`src/rtl/mp_pkg.sv`:
```
// ============================================================================
// Module   : mp_pkg
// Purpose  : Shared definitions for the main-processor result FIFO: register
//            offsets of the slave port, bus/result widths and a helper that
//            packs the STATUS register word.
// Ports    : none (package)
// Revision : 1.0 - initial release
// ============================================================================
`default_nettype none

package mp_pkg;

  // Result and slave bus widths
  localparam int MP_RES_W  = 64;
  localparam int MP_BUS_AW = 16;
  localparam int MP_BUS_DW = 32;

  // Register offsets (only s_addr[3:0] is decoded)
  localparam logic [3:0] MP_RF_DATA   = 4'h0;
  localparam logic [3:0] MP_RF_STATUS = 4'h1;
  localparam logic [3:0] MP_RF_INT_EN = 4'h2;
  localparam logic [3:0] MP_RF_CTRL   = 4'h3;
  localparam logic [3:0] MP_RF_THRESH = 4'h4;

  // STATUS layout: {50'b0, overflow, full, empty, 1'b0, count[9:0]}
  function automatic logic [MP_RES_W-1:0] mp_status_word(
    input logic       overflow,
    input logic       full,
    input logic       empty,
    input logic [9:0] count
  );
    return {50'b0, overflow, full, empty, 1'b0, count};
  endfunction

endpackage

`default_nettype wire

```
`src/rtl/mp_rfifo_mem.sv`:
```
// ============================================================================
// Module   : mp_rfifo_mem
// Purpose  : DEPTH x W storage array for the result FIFO. Synchronous write,
//            asynchronous (combinational) read at the read pointer.
// Ports    : clk       - system clock
//            i_we      - write enable
//            i_wr_ptr  - write address
//            i_wr_data - write data
//            i_rd_ptr  - read address
//            o_rd_data - word stored at i_rd_ptr
// Revision : 1.0 - initial release
// ============================================================================
`default_nettype none

module mp_rfifo_mem #(
  parameter int DEPTH = 8,
  parameter int AW    = 3,
  parameter int W     = 64
) (
  input  logic          clk,
  input  logic          i_we,
  input  logic [AW-1:0] i_wr_ptr,
  input  logic [W-1:0]  i_wr_data,
  input  logic [AW-1:0] i_rd_ptr,
  output logic [W-1:0]  o_rd_data
);

  // Storage carries no reset: the pointers/count define which entries are valid.
  logic [W-1:0] r_mem [DEPTH];

  always_ff @(posedge clk) begin
    if (i_we) begin
      r_mem[i_wr_ptr] <= i_wr_data;
    end
  end

  assign o_rd_data = r_mem[i_rd_ptr];

endmodule

`default_nettype wire

```
`src/rtl/mp_result_fifo.sv`:
```
// ============================================================================
// Module   : mp_result_fifo
// Purpose  : Buffers 64-bit ALU/multiplier results pushed by the pipeline over
//            a valid/ready handshake. The host pops results and reads status
//            through a slave register port; interrupt_out is raised while
//            results are pending.
// Config   : MP_RFIFO_THRESH_EN - adds THRESH register (offset 0x4) and makes
//            the interrupt fire when count >= THRESH.
// Ports    : clk, reset_n (async, active-low)
//            res_valid/res_data/res_ready - result push handshake
//            s_sel/s_wr/s_addr/s_din      - slave register access
//            s_dout                       - registered read data
//            interrupt_out                - registered interrupt request
// Revision : 1.0 - initial release
// ============================================================================
`default_nettype none

module mp_result_fifo
  import mp_pkg::*;
#(
  parameter int DEPTH = 8,
  parameter int AW    = 3
) (
  input  logic                 clk,
  input  logic                 reset_n,
  input  logic                 res_valid,
  input  logic [MP_RES_W-1:0]  res_data,
  output logic                 res_ready,
  input  logic                 s_sel,
  input  logic                 s_wr,
  input  logic [MP_BUS_AW-1:0] s_addr,
  input  logic [MP_BUS_DW-1:0] s_din,
  output logic [MP_RES_W-1:0]  s_dout,
  output logic                 interrupt_out
);

  localparam logic [AW:0] C_DEPTH = (AW+1)'(DEPTH);

  logic [AW-1:0]       r_wr_ptr;
  logic [AW-1:0]       r_rd_ptr;
  logic [AW:0]         r_count;
  logic                r_overflow;
  logic                r_int_en;
  logic [MP_RES_W-1:0] r_dout;
  logic                r_irq;

  logic                w_full;
  logic                w_empty;
  logic                w_rd;
  logic                w_wr;
  logic [3:0]          w_addr;
  logic                w_pop;
  logic                w_push;
  logic                w_flush;
  logic                w_ovf_set;
  logic                w_ovf_clr;
  logic                w_int_next;
  logic [MP_RES_W-1:0] w_head;
  logic [MP_RES_W-1:0] w_rd_data;
  logic [9:0]          w_count10;

  assign w_full    = (r_count == C_DEPTH);
  assign w_empty   = (r_count == '0);
  assign w_rd      = s_sel && !s_wr;
  assign w_wr      = s_sel && s_wr;
  assign w_addr    = s_addr[3:0];
  assign w_count10 = 10'(r_count);

  // Flush takes priority over a simultaneous push; the discarded push does
  // not count as an overflow.
  assign w_flush   = w_wr && (w_addr == MP_RF_CTRL) && s_din[0];
  assign w_ovf_clr = w_wr && (w_addr == MP_RF_CTRL) && s_din[1];
  assign w_pop     = w_rd && (w_addr == MP_RF_DATA) && !w_empty;
  assign w_push    = res_valid && !w_full && !w_flush;
  assign w_ovf_set = res_valid && w_full && !w_flush;

  assign res_ready     = !w_full;
  assign s_dout        = r_dout;
  assign interrupt_out = r_irq;

  mp_rfifo_mem #(
    .DEPTH (DEPTH),
    .AW    (AW),
    .W     (MP_RES_W)
  ) u_mem (
    .clk       (clk),
    .i_we      (w_push),
    .i_wr_ptr  (r_wr_ptr),
    .i_wr_data (res_data),
    .i_rd_ptr  (r_rd_ptr),
    .o_rd_data (w_head)
  );

`ifdef MP_RFIFO_THRESH_EN
  logic [AW:0] r_thresh;

  always_ff @(posedge clk or negedge reset_n) begin
    if (!reset_n) begin
      r_thresh <= (AW+1)'(1);
    end else if (w_wr && (w_addr == MP_RF_THRESH)) begin
      r_thresh <= s_din[AW:0];
    end
  end

  assign w_int_next = r_int_en && (r_count >= r_thresh);
`else
  assign w_int_next = r_int_en && !w_empty;
`endif

  // Read data mux for the registered slave port
  always_comb begin
    w_rd_data = '0;
    case (w_addr)
      MP_RF_DATA:   w_rd_data = w_empty ? '0 : w_head;
      MP_RF_STATUS: w_rd_data = mp_status_word(r_overflow, w_full, w_empty, w_count10);
      MP_RF_INT_EN: w_rd_data = {{(MP_RES_W-1){1'b0}}, r_int_en};
`ifdef MP_RFIFO_THRESH_EN
      MP_RF_THRESH: w_rd_data = MP_RES_W'(r_thresh);
`endif
      default:      w_rd_data = '0;
    endcase
  end

  // Pointers and occupancy
  always_ff @(posedge clk or negedge reset_n) begin
    if (!reset_n) begin
      r_wr_ptr <= '0;
      r_rd_ptr <= '0;
      r_count  <= '0;
    end else if (w_flush) begin
      r_wr_ptr <= '0;
      r_rd_ptr <= '0;
      r_count  <= '0;
    end else begin
      if (w_push) begin
        r_wr_ptr <= r_wr_ptr + 1'b1;
      end
      if (w_pop) begin
        r_rd_ptr <= r_rd_ptr + 1'b1;
      end
      if (w_push && !w_pop) begin
        r_count <= r_count + 1'b1;
      end else if (w_pop && !w_push) begin
        r_count <= r_count - 1'b1;
      end
    end
  end

  // Status/control registers, read data and interrupt
  always_ff @(posedge clk or negedge reset_n) begin
    if (!reset_n) begin
      r_overflow <= 1'b0;
      r_int_en   <= 1'b0;
      r_dout     <= '0;
      r_irq      <= 1'b0;
    end else begin
      // A new overflow event wins over a same-cycle clear so it is never lost
      if (w_ovf_set) begin
        r_overflow <= 1'b1;
      end else if (w_ovf_clr) begin
        r_overflow <= 1'b0;
      end
      if (w_wr && (w_addr == MP_RF_INT_EN)) begin
        r_int_en <= s_din[0];
      end
      if (w_rd) begin
        r_dout <= w_rd_data;
      end
      r_irq <= w_int_next;
    end
  end

  // Address and data bits outside the decoded range are intentionally ignored
  logic w_unused_bits;
  assign w_unused_bits = ^{s_addr[MP_BUS_AW-1:4], s_din[MP_BUS_DW-1:2]};

endmodule

`default_nettype wire

```
`config.mk`:
```
export PLATFORM = asap7
export DESIGN_NAME = mp_result_fifo
export DESIGN_NICKNAME = d
export VERILOG_FILES = /design/src/rtl/mp_pkg.sv /design/src/rtl/mp_rfifo_mem.sv /design/src/rtl/mp_result_fifo.sv
export SDC_FILE = /design/constraint.sdc
export NUM_CORES = 1
export LEC_CHECK = 0
export BUFFER_PORTS_ARGS = -buffer_cell BUFx2_ASAP7_75t_R
export CAP_MARGIN = 0
export CORE_ASPECT_RATIO = 1.75
export CORE_MARGIN = 1.5
export CORE_UTILIZATION = 42
export CORNER = TC
export CTS_CLUSTER_SIZE = 14
export DETAILED_ROUTE_END_ITERATION = 12
export PLACE_DENSITY = 0.7
export SLEW_MARGIN = 20
export SYNTH_ARGS = -nofsm -noshare
export SYNTH_HDL_FRONTEND = slang
export SYNTH_SLANG_ARGS = --single-unit
```
`constraint.sdc`:
```
# times in ps, capacitances in fF
create_clock -name clk -period 510 [get_ports clk]
set_input_delay 25.5 -clock clk [delete_from_list [all_inputs] [get_ports clk]]
set_output_delay 25.5 -clock clk [all_outputs]
set_load 1 [all_outputs]
```
==> metrics.yaml, run 1 <==
grt_setup_unrepaired: "no"
yosys-top-cells-area: "DFFHQNx1 39%, NOR2x1 9.0%, NAND2x1 8.9%, AO21x1 8.2%, OA211x2 7.8%"
ys_ff_latch: 589
clk_latency_ps: 101
path_max_fanout: 60
cp-start-kind: "register"
layout_common_cells: "512 x DFFHQNx1, 454 x BUFx2, 394 x NOR2x1"
yosysTopAreaCell: "DFFHQNx1"
initial_core_util_pct: 42.46
worst-slew-pin-transition_ps: 226.2
async_reset_ff_share_pct: 13.07
cts_buffer_depth: 3
clk_pin_slew_ps: 14
die_width_um: 25.89
seq_area_frac_synth_pct: 46.37
relSlewSlack_pct: 29.32
hpwl_mm: 4.199
dpl.cell_count: 3284
fin_nets: 3444
ios: 183
endpoint_kind: "register"
finClkSkew_ps: 10.17
area_growth_pct: 11.80
cts_inserted_buffers: 48
min_period_over_period_pct: 81.35
drtPass1Iterations: 4
dr.first_iter.drc_count: 557
rows: 147
arrival_ps: 505
overflow: 0
multi_input_area_um2: 171.7
postPlaceCellArea_um2: 391.6
layout_commonest_cell: "DFFHQNx1"
ctsHtreeMaxLevel: 2
finalNonFillerCells: 3652
run_status: "finished, final reports clean"
fillers: 4554
fp.coreArea_um2: 906.6
min_path_type: "input pin to register"
antenna_left: 0
slew_violations: 0
p_per_area_nw_per_um2: 16450
drive_above_1_share_pct: 29.09
final_hold_viol_count: 0
worst_ep_required_time_ps: 601
via_count: 25980
synth_top_area_share_pct: 38.78
wirelength_mm: 8.062
whs_ps: 8.490
ys.flop_type: "DFFHQNx1"
fin_crit_ps: 414.9
ir_worst_vdd_mv: 5.729
dieHeight_um: 43.05
tns_ps: 0
crit_type: "register to register"
synthCells: 2971
routabilityCongestion: 0.5249
track_usage_pct: 8.566
cap_violations: 0
synth.avg_cell_area_um2: 0.1296
p_leak_nw: 337.6
fin_area_um2: 430.4
detail_route.wl_per_cell_um: 2.208
drc: 0
yosysWarnings: 1
cts_tree: "built"
grt_max_degree: 131
via_per_inst: 7.115
setup_viol: 0
fmax_mhz: 2410
synth_cell_type_count: 34
diodes: 0
port_buffers: 140
cts_root_buf: "BUFx8"
synth.cell_area_um2: 385.0
grt_pass1_vias: 23830
seqCellArea_um2: 178.5
die_area_um2: 1114
grt_first_pass_wirelength_mm: 12.43
clock_sinks: 589
-- report_power, final --
| part | total (W) | switching (W) | internal, W | leakage, nW |
|---|---|---|---|---|
| Clock | 0.00120 | 0.000515 | 0.000684 | 26.4 |
| Sequential | 0.00296 | 0.000475 | 0.00248 | 129 |
| Combinational | 0.00292 | 0.00131 | 0.00162 | 182 |
| Total | 0.00708 | 0.00230 | 0.00478 | 338 |
-- synthesized netlist by cell type, types with 5 or more instances --
cell           n
AND2x2         5
AND3x1        16
AND4x1         6
AO21x1       361
AO21x2        30
AO221x1        5
AO32x1        58
BUFx2        148
BUFx3         45
BUFx4f         9
BUFx6f        28
DFFASRHQNx1   77
DFFHQNx1     512
INVx1        339
NAND2x1      391
NOR2x1       394
OA211x2      258
OA21x2       131
OR3x1        130
XNOR2x2        5
-- final cells by class --
cell class | instances | area share [%]
Sequential cell | 589 | 41.47
Multi-Input combinational cell | 1812 | 39.90
Timing Repair Buffer | 459 | 8.252
Clock buffer | 79 | 3.991
Inverter | 339 | 3.459
Tap cell | 294 | 1.992
Tie cell | 77 | 0.7825
Clock inverter | 3 | 0.1491
-- timing repair --
item | CTS | global route
endpoints found under the hold margin | 579 | 0
hold buffers | 286 | 0
setup endpoints to repair | 0 | 0
setup buffers | 0 | 0
-- worst paths after layout --
kind	startpoint	to	slack [ps]	cells after the start
max	r_count[2]	u_mem.r_mem[1][18]	95	7
min	res_data[54]	u_mem.r_mem[5][54]	8	5
max reg2reg	r_count[2]	u_mem.r_mem[1][18]	95	7
min reg2reg	u_mem.r_mem[2][33]	u_mem.r_mem[2][33]	66	2
max in group asynchronous	reset_n	s_dout[40]	431	6
min in group asynchronous	reset_n	s_dout[55]	12	5
-- worst max-delay path, cell delays in order, from the launching register on --
cell	delay [ps]
DFFASRHQNx1	80
NAND3x2	38
OA211x2	46
AND4x2	74
BUFx6f	58
NOR2x1	25
AO21x1	26
BUFx2	19
-- through the flow --
step	util, %	setup slack, ps	total power, W
4_1_cts	47.47	103.4	0.007101
5_1_grt	47.47	84.47	0.007340
2_1_floorplan	-	124.3	0.005575
3_3_place_gp	43.20	132.8	0.005762
3_5_place_dp	43.20	131.1	0.005783
6_report	47.47	95.11	0.007079
-- state kept, by name (all words and copies together), names as in the netlist --
signal         flops
u_mem.r_mem      512
s_dout            64
r_count            4
r_rd_ptr           3
r_wr_ptr           3
interrupt_out      1
r_int_en           1
r_overflow         1
-- metal layers --
layer  vias up  GRT usage (%)  wire length (µm)
M1       10420              -                 -
M2       14300          19.54              3162
M3        1127          18.72              4084
M4         135          1.521               637
M5           3          1.553               176
M6           0              0                 2
M7           -              0                 0
-- kinds of logic (layout without fill, tap and decap cells) --
family          Yosys count  in the layout  synth area share [%]
compound gates          849            849                 22.43
xor+xnor                  5              5                0.2083
fa+ha+maj                 1              1               0.05302
buf+inv                 569            880                 9.010
flops                   589            589                 46.37
other cells               1             77               0.01136
simple gates            957            957                 21.93
Note: power is estimated with default switching activity, not from simulation.
==> inputs of run 2 (changes only) <==
--- a/config.mk
+++ b/config.mk
@@ -13,7 +13,7 @@
 export CORNER = TC
 export CTS_CLUSTER_SIZE = 14
 export DETAILED_ROUTE_END_ITERATION = 12
-export PLACE_DENSITY = 0.7
+export PLACE_DENSITY = 0.72
 export SLEW_MARGIN = 20
 export SYNTH_ARGS = -nofsm -noshare
 export SYNTH_HDL_FRONTEND = slang
==> constraint.sdc (replaced) <==
# times in ps, capacitances in fF
create_clock -name clk -period 375 [get_ports clk]
set_input_delay 18.75 -clock clk [delete_from_list [all_inputs] [get_ports clk]]
set_output_delay 18.75 -clock clk [all_outputs]
set_load 1 [all_outputs]
==> run 2 against run 1 <==
The run now ends with setup timing unresolved. Flip-flop and latch count stayed put. Critical path depth is 1 higher. Highest routed layer is now M5. Maximum frequency is 10% higher.
==> metrics.yaml, run 2 (synthesis results as in run 1) <==
run_status: "complete, but fails checks"  # was finished, final reports clean
violations: "setup timing"
worst-path-buf-inv: 3  # was 2
setup_viol: 2  # was 0
top_register: "u_mem.r_mem"  # unchanged
diodes: 0  # unchanged
dr.first_iter.drc_count: 575  # was 557
antenna_left: 0  # unchanged
hpwl_mm: 4.440  # was 4.199 mm
clock_sinks: 589  # unchanged
rows: 147  # unchanged
cts_root_buf: "BUFx8"  # unchanged
fin_crit_ps: 377.3  # was 414.9 ps
crit_chain: "BUFx3 -> NAND3x2 -> BUFx3 -> OAI21x1 -> OR5x1 -> BUFx24 -> NAND2x1 -> OA21x2"  # was NAND3x2 -> OA211x2 -> AND4x2 -> BUFx6f -> NOR2x1 -> AO21x1 -> BUFx2
tns_ps: -3.087  # was 0 ps
final_hold_viol_count: 0  # unchanged
dieHeight_um: 43.05  # unchanged
arrival_ps: 458  # was 505 ps
wirelength_mm: 8.120  # was 8.062 mm
min_period_over_period_pct: 100.6  # was 81.35%
worst-slew-pin-transition_ps: 210.7  # was 226.2 ps
area_growth_pct: 14.60  # was 11.80%
cap_violations: 0  # unchanged
track_usage_pct: 8.492  # was 8.566%
path_max_fanout: 58  # was 60
cp_slowest_stage_delay_ps: 63  # was 80 ps
ir_worst_vdd_mv: 5.794  # was 5.729 mV
worst_ep_required_time_ps: 456  # was 601 ps
finClkSkew_ps: 12.51  # was 10.17 ps
cp_common_cell: "BUFx3"
via_per_inst: 7.082  # was 7.115
r2r-start: "r_count[0]"  # was r_count[2]
cts_tree: "built"  # unchanged
slew_violations: 0  # unchanged
p_per_area_nw_per_um2: 22080  # was 16450 nW/µm²
detail_route.wl_per_cell_um: 2.169  # was 2.208 µm
largest_register_ffs: 512  # unchanged
cpLargestDelayFamily: "simple AND/OR/NAND/NOR gates"  # unchanged
whs_ps: 5.501  # was 8.490 ps
die_width_um: 25.89  # unchanged
via_count: 26510  # was 25980
routabilityCongestion: 0.5463  # was 0.5249
overflow: 0  # unchanged
drc: 0  # unchanged
grt_max_degree: 131  # unchanged
ctsHtreeMaxLevel: 2  # unchanged
setup_slack_ps: -2.262  # was 95.11 ps
dpl.cell_count: 3308  # was 3284
critPathSlowestCell: "OR5x1"  # was DFFASRHQNx1
crit_type: "register to register"  # unchanged
critPathLaunch: "r_count[0]"  # was r_count[2]
m4WireLength_um: 708  # was 637 µm
grt_pass1_vias: 23640  # was 23830
fp.coreArea_um2: 906.6  # unchanged
finalNonFillerCells: 3743  # was 3652
cts_inserted_buffers: 48  # unchanged
fin_area_um2: 441.2  # was 430.4 µm²
clk_latency_ps: 103  # was 101 ps
cts_buffer_depth: 3  # unchanged
clk_pin_slew_ps: 15  # was 14 ps
drive_above_1_share_pct: 31.11  # was 29.09%
fin_nets: 3533  # was 3444
final_util_pct: 48.66  # was 47.47%
postPlaceCellArea_um2: 397.0  # was 391.6 µm²
port_buffers: 140  # unchanged
min_path_type: "input pin to register"  # unchanged
grt_setup_unrepaired: "yes"  # was no
layout_commonest_cell: "BUFx2"  # was DFFHQNx1
wl_m2_mm: 3.074  # was 3.162 mm
initial_core_util_pct: 42.46  # unchanged
ios: 183  # unchanged
p_leak_nw: 356.6  # was 337.6 nW
layout_common_cells: "514 x BUFx2, 512 x DFFHQNx1, 391 x NOR2x1, 391 x NAND2x1, 361 x AO21x1"  # was 512 x DFFHQNx1, 454 x BUFx2, 394 x NOR2x1
grt_first_pass_wirelength_mm: 12.35  # was 12.43 mm
fillers: 4487  # was 4554
min_from: "res_data[36]"  # was res_data[54]
die_area_um2: 1114  # unchanged
relSlewSlack_pct: 34.16  # was 29.32%
cp-start-kind: "register"  # unchanged
fmax_mhz: 2651  # was 2410 MHz
drtPass1Iterations: 4  # unchanged
endpoint_kind: "register"  # unchanged
m3WireLength_mm: 4.173  # was 4.084 mm
-- run 2: cell count changes in the layout (fill, tap and decap cells not counted), sizes merged --
cell,before,now
BUF,538,629
-- run 2: area by class of cell --
type                    instances  area (µm²)  area share [%]
clock inverters                 3      0.6415          0.1454
repair buffers                548       45.84           10.39
multi-input cells            1812       172.0           39.00
tie cells                      77       3.368          0.7634
clock buffers                  81       17.32           3.926
well taps                     294       8.573           1.943
inverters                     339       14.89           3.374
flip-flops and latches        589       178.5           40.46
-- run 2: path summary, 6_finish.rpt --
kind	end	slack [ps]	cells past startpoint
worst max-delay path	u_mem.r_mem[2][19]	-2	8
max in group asynchronous	s_dout[41]	303	5
worst max register to register	u_mem.r_mem[2][19]	-2	8
min in group asynchronous	s_dout[20]	7	5
worst min register to register	u_mem.r_mem[4][16]	67	2
worst min-delay path	u_mem.r_mem[5][36]	6	5
-- run 2: timing repair --
item,CTS,global route
setup buffers,0,7
hold buffers,343,0
setup endpoints to repair,0,15
gates resized for setup,0,6
endpoints found under the hold margin,569,0
-- run 2: metal layers --
layer | share of wire (%) | global-route usage, % | up-vias
M1 | - | - | 10600
M2 | 38 | 19.12 | 14500
M3 | 51 | 18.69 | 1259
M4 | 8.7 | 1.686 | 146
M5 | 2.0 | 1.454 | 0
M6 | 0 | 0 | 0
M7 | 0 | 0 | -
-- run 2: through the flow --
stage               setup WS (ps)  total power (W)
floorplan                   4.076         0.007582
global placement            33.36         0.007900
detailed placement          34.07         0.007936
CTS                         13.14         0.009743
global route               -2.667          0.01008
finish                     -2.262         0.009739
-- run 2: power breakdown --
part / leakage [nW] / switching [W] / internal (W)
clock: 26.6 / 0.000705 / 0.000936
sequential: 129 / 0.000640 / 0.00338
combinational: 201 / 0.00181 / 0.00228
-- run 2: tightest hold or removal path: stages --
cell and delay, ps:
BUFx2 15, BUFx2 18, BUFx2 17, BUFx2 25, AO21x1 24
==> inputs of run 3 (changes only) <==
--- a/config.mk
+++ b/config.mk
@@ -13,7 +13,8 @@
 export CORNER = TC
 export CTS_CLUSTER_SIZE = 14
 export DETAILED_ROUTE_END_ITERATION = 12
-export PLACE_DENSITY = 0.72
+export PLACE_DENSITY = 0.7
+export SETUP_SLACK_MARGIN = 40.0
 export SLEW_MARGIN = 20
 export SYNTH_ARGS = -nofsm -noshare
 export SYNTH_HDL_FRONTEND = slang
==> constraint.sdc (replaced) <==
# times in ps, capacitances in fF
create_clock -name clk -period 431 [get_ports clk]
set_input_delay 21.55 -clock clk [delete_from_list [all_inputs] [get_ports clk]]
set_output_delay 21.55 -clock clk [all_outputs]
set_load 1 [all_outputs]
==> run 3 against run 2 <==
The flow now finishes without violations. Core utilization down 0.67 points. Sequential power down 13%. First-iteration DRC count down 26%. Flip-flop and latch count unchanged. Wire length down 1.0%. Combinational power down 14%. Cell count down 1.5%. Count of clock-buffer cells in the layout down 6. Critical path depth down 1. Clock skew down 1.7 ps.
==> metrics.yaml, run 3 (synthesis results as in run 1) <==
die_area_um2: 1114  # unchanged
p_comb_share_pct: 41.6  # was 41.9%
cp-start-kind: "register"  # unchanged
clock_sinks: 589  # unchanged
clk_latency_ps: 101  # was 103 ps
detail_route.wl_per_cell_um: 2.180  # was 2.169 µm
p_per_area_nw_per_um2: 19350  # was 22080 nW/µm²
final_hold_viol_count: 0  # unchanged
grt_pass1_vias: 23700  # was 23640
arrival_ps: 467  # was 458 ps
rows: 147  # unchanged
hpwl_mm: 4.222  # was 4.440 mm
setup_viol: 0  # was 2
fin_nets: 3483  # was 3533
die_width_um: 25.89  # unchanged
critPathLaunch: "r_count[2]"  # was r_count[0]
cts_inserted_buffers: 48  # unchanged
overflow: 0  # unchanged
r2r_cells: 7  # was 8
cap_violations: 0  # unchanged
dr.first_iter.drc_count: 426  # was 575
via_per_inst: 7.084  # was 7.082
p_int_w: 0.005700  # was 0.006587 W
worst_ep_required_time_ps: 521  # was 456 ps
ios: 183  # unchanged
p_sw_share_pct: 32.28  # was 32.36%
min_path_type: "input pin to async pin"  # was input pin to register
finClkSkew_ps: 10.86  # was 12.51 ps
clkPwrFrac_pct: 16.9  # was 16.8%
cts_root_buf: "BUFx8"  # unchanged
cts_setup_buffers: 0  # unchanged
relSlewSlack_pct: 30.26  # was 34.16%
largest_register_ffs: 512  # unchanged
initial_core_util_pct: 42.46  # unchanged
worst-slew-pin-transition_ps: 223.2  # was 210.7 ps
endpoint_kind: "register"  # unchanged
track_usage_pct: 8.506  # was 8.492%
drive_above_1_share_pct: 29.81  # was 31.11%
cts_tree: "built"  # unchanged
fmax_mhz: 2656  # was 2651 MHz
grt_setup_unrepaired: "no"  # was yes
grt_use_m4_pct: 1.290  # was 1.686%
p_total_w: 0.008417  # was 0.009739 W
cp-endpoint: "u_mem.r_mem[5][61]"  # was u_mem.r_mem[2][19]
layout_common_cells: "512 x DFFHQNx1, 487 x BUFx2, 394 x NOR2x1"  # was 514 x BUFx2, 512 x DFFHQNx1, 391 x NOR2x1, 391 x NAND2x1, 361 x AO21x1
run_status: "finished, final reports clean"  # was complete, but fails checks
grt_most_used_layer: "M2"  # unchanged
cts_buffer_depth: 3  # unchanged
routabilityCongestion: 0.5274  # was 0.5463
port_buffers: 140  # unchanged
r2r-end: "u_mem.r_mem[5][61]"  # was u_mem.r_mem[2][19]
top_register: "u_mem.r_mem"  # unchanged
clk_pin_slew_ps: 14  # was 15 ps
r2r_slack_ps: 54  # was -2 ps
drc: 0  # unchanged
ir_worst_vdd_mv: 8.342  # was 5.794 mV
via_count: 26110  # was 26510
m3_usage_pct: 18.53  # was 18.69%
grt_first_pass_wirelength_mm: 12.34  # was 12.35 mm
final_util_pct: 47.99  # was 48.66%
dieHeight_um: 43.05  # unchanged
fin_crit_ps: 376.6  # was 377.3 ps
tns_ps: 0  # was -3.087 ps
min_period_over_period_pct: 87.37  # was 100.6%
drtPass1Iterations: 5  # was 4
area_growth_pct: 13.02  # was 14.60%
ctsHtreeMaxLevel: 2  # unchanged
grt_use_m2_pct: 19.30  # was 19.12%
fp.coreArea_um2: 906.6  # unchanged
antenna_left: 0  # unchanged
p_sw_w: 0.002717  # was 0.003152 W
layout_commonest_cell: "DFFHQNx1"  # was BUFx2
p_leak_nw: 345.1  # was 356.6 nW
grt_max_degree: 211  # was 131
r2r-start: "r_count[2]"  # was r_count[0]
wirelength_mm: 8.036  # was 8.120 mm
crit_type: "register to register"  # unchanged
slew_violations: 0  # unchanged
seq_power_share_pct: 41.5  # was 41.2%
path_max_fanout: 86  # was 58
diodes: 0  # unchanged
fillers: 4583  # was 4487
## run 3: cell types whose count changed in the layout (fill, tap and decap cells not counted), sizes merged
cell     before  now
INV         341  339
CKINVDC       1    2
BUF         629  573
## run 3: what timing repair did
action                                 CTS  global route
gates resized for setup                  0             0
endpoints found under the hold margin  563             0
hold buffers                           323             0
## run 3: stage by stage
step	hold slack (ps)	area (µm²)	instances	setup WS [ps]
after floorplan	0.3873	388.3	3047	45.26
after global placement	44.44	393.0	3284	83.90
after CTS	0.03368	434.4	3684	64.76
after detailed placement	44.63	393.0	3284	81.46
final	2.219	435.1	3686	54.44
after global routing	3.595	435.1	3686	44.25
## run 3: layout make-up
class | count | area (µm²) | area share, %
timing repair buffer | 498 | 40.15 | 9.229
inverter | 339 | 14.89 | 3.422
tie | 77 | 3.368 | 0.7741
clock buffer | 75 | 17.13 | 3.938
clock inverter | 2 | 0.7290 | 0.1676
sequential | 589 | 178.5 | 41.03
multi-input combinational | 1812 | 171.7 | 39.47
tap | 294 | 8.573 | 1.971
## run 3: worst max-delay path: stages (launching register included)
cell and delay [ps]:
DFFASRHQNx1 82, NAND3x2 40, OA211x2 46, AND4x1 49
BUFx24 38, NOR2x1 24, AO21x1 26, BUFx2 20
## run 3: how the worst min path moves through the flow
stage          cells after the start                  to    startpoint
5_1_grt                            5  u_mem.r_mem[3][40]  res_data[40]
2_1_floorplan                      0       interrupt_out       reset_n
3_5_place_dp                       1          s_dout[18]       reset_n
6_report                           5          s_dout[18]       reset_n
3_3_place_gp                       1          s_dout[22]       reset_n
4_1_cts                            5  u_mem.r_mem[5][40]  res_data[40]
## run 3: per-layer routing
metal,up-vias,wire (µm)
M1,10500,-
M2,14330,3143
M3,1140,4043
M4,132,632
M5,6,181
M6,4,11
M7,-,24
## run 3: power by group through the flow
stage	registers, W	logic, W	clock network (W)
2_1_floorplan	0.00350	0.00310	0
6_report	0.00350	0.00350	0.00142
5_1_grt	0.00354	0.00369	0.00149
4_1_cts	0.00350	0.00348	0.00144
3_3_place_gp	0.00354	0.00330	0
3_5_place_dp	0.00354	0.00332	0
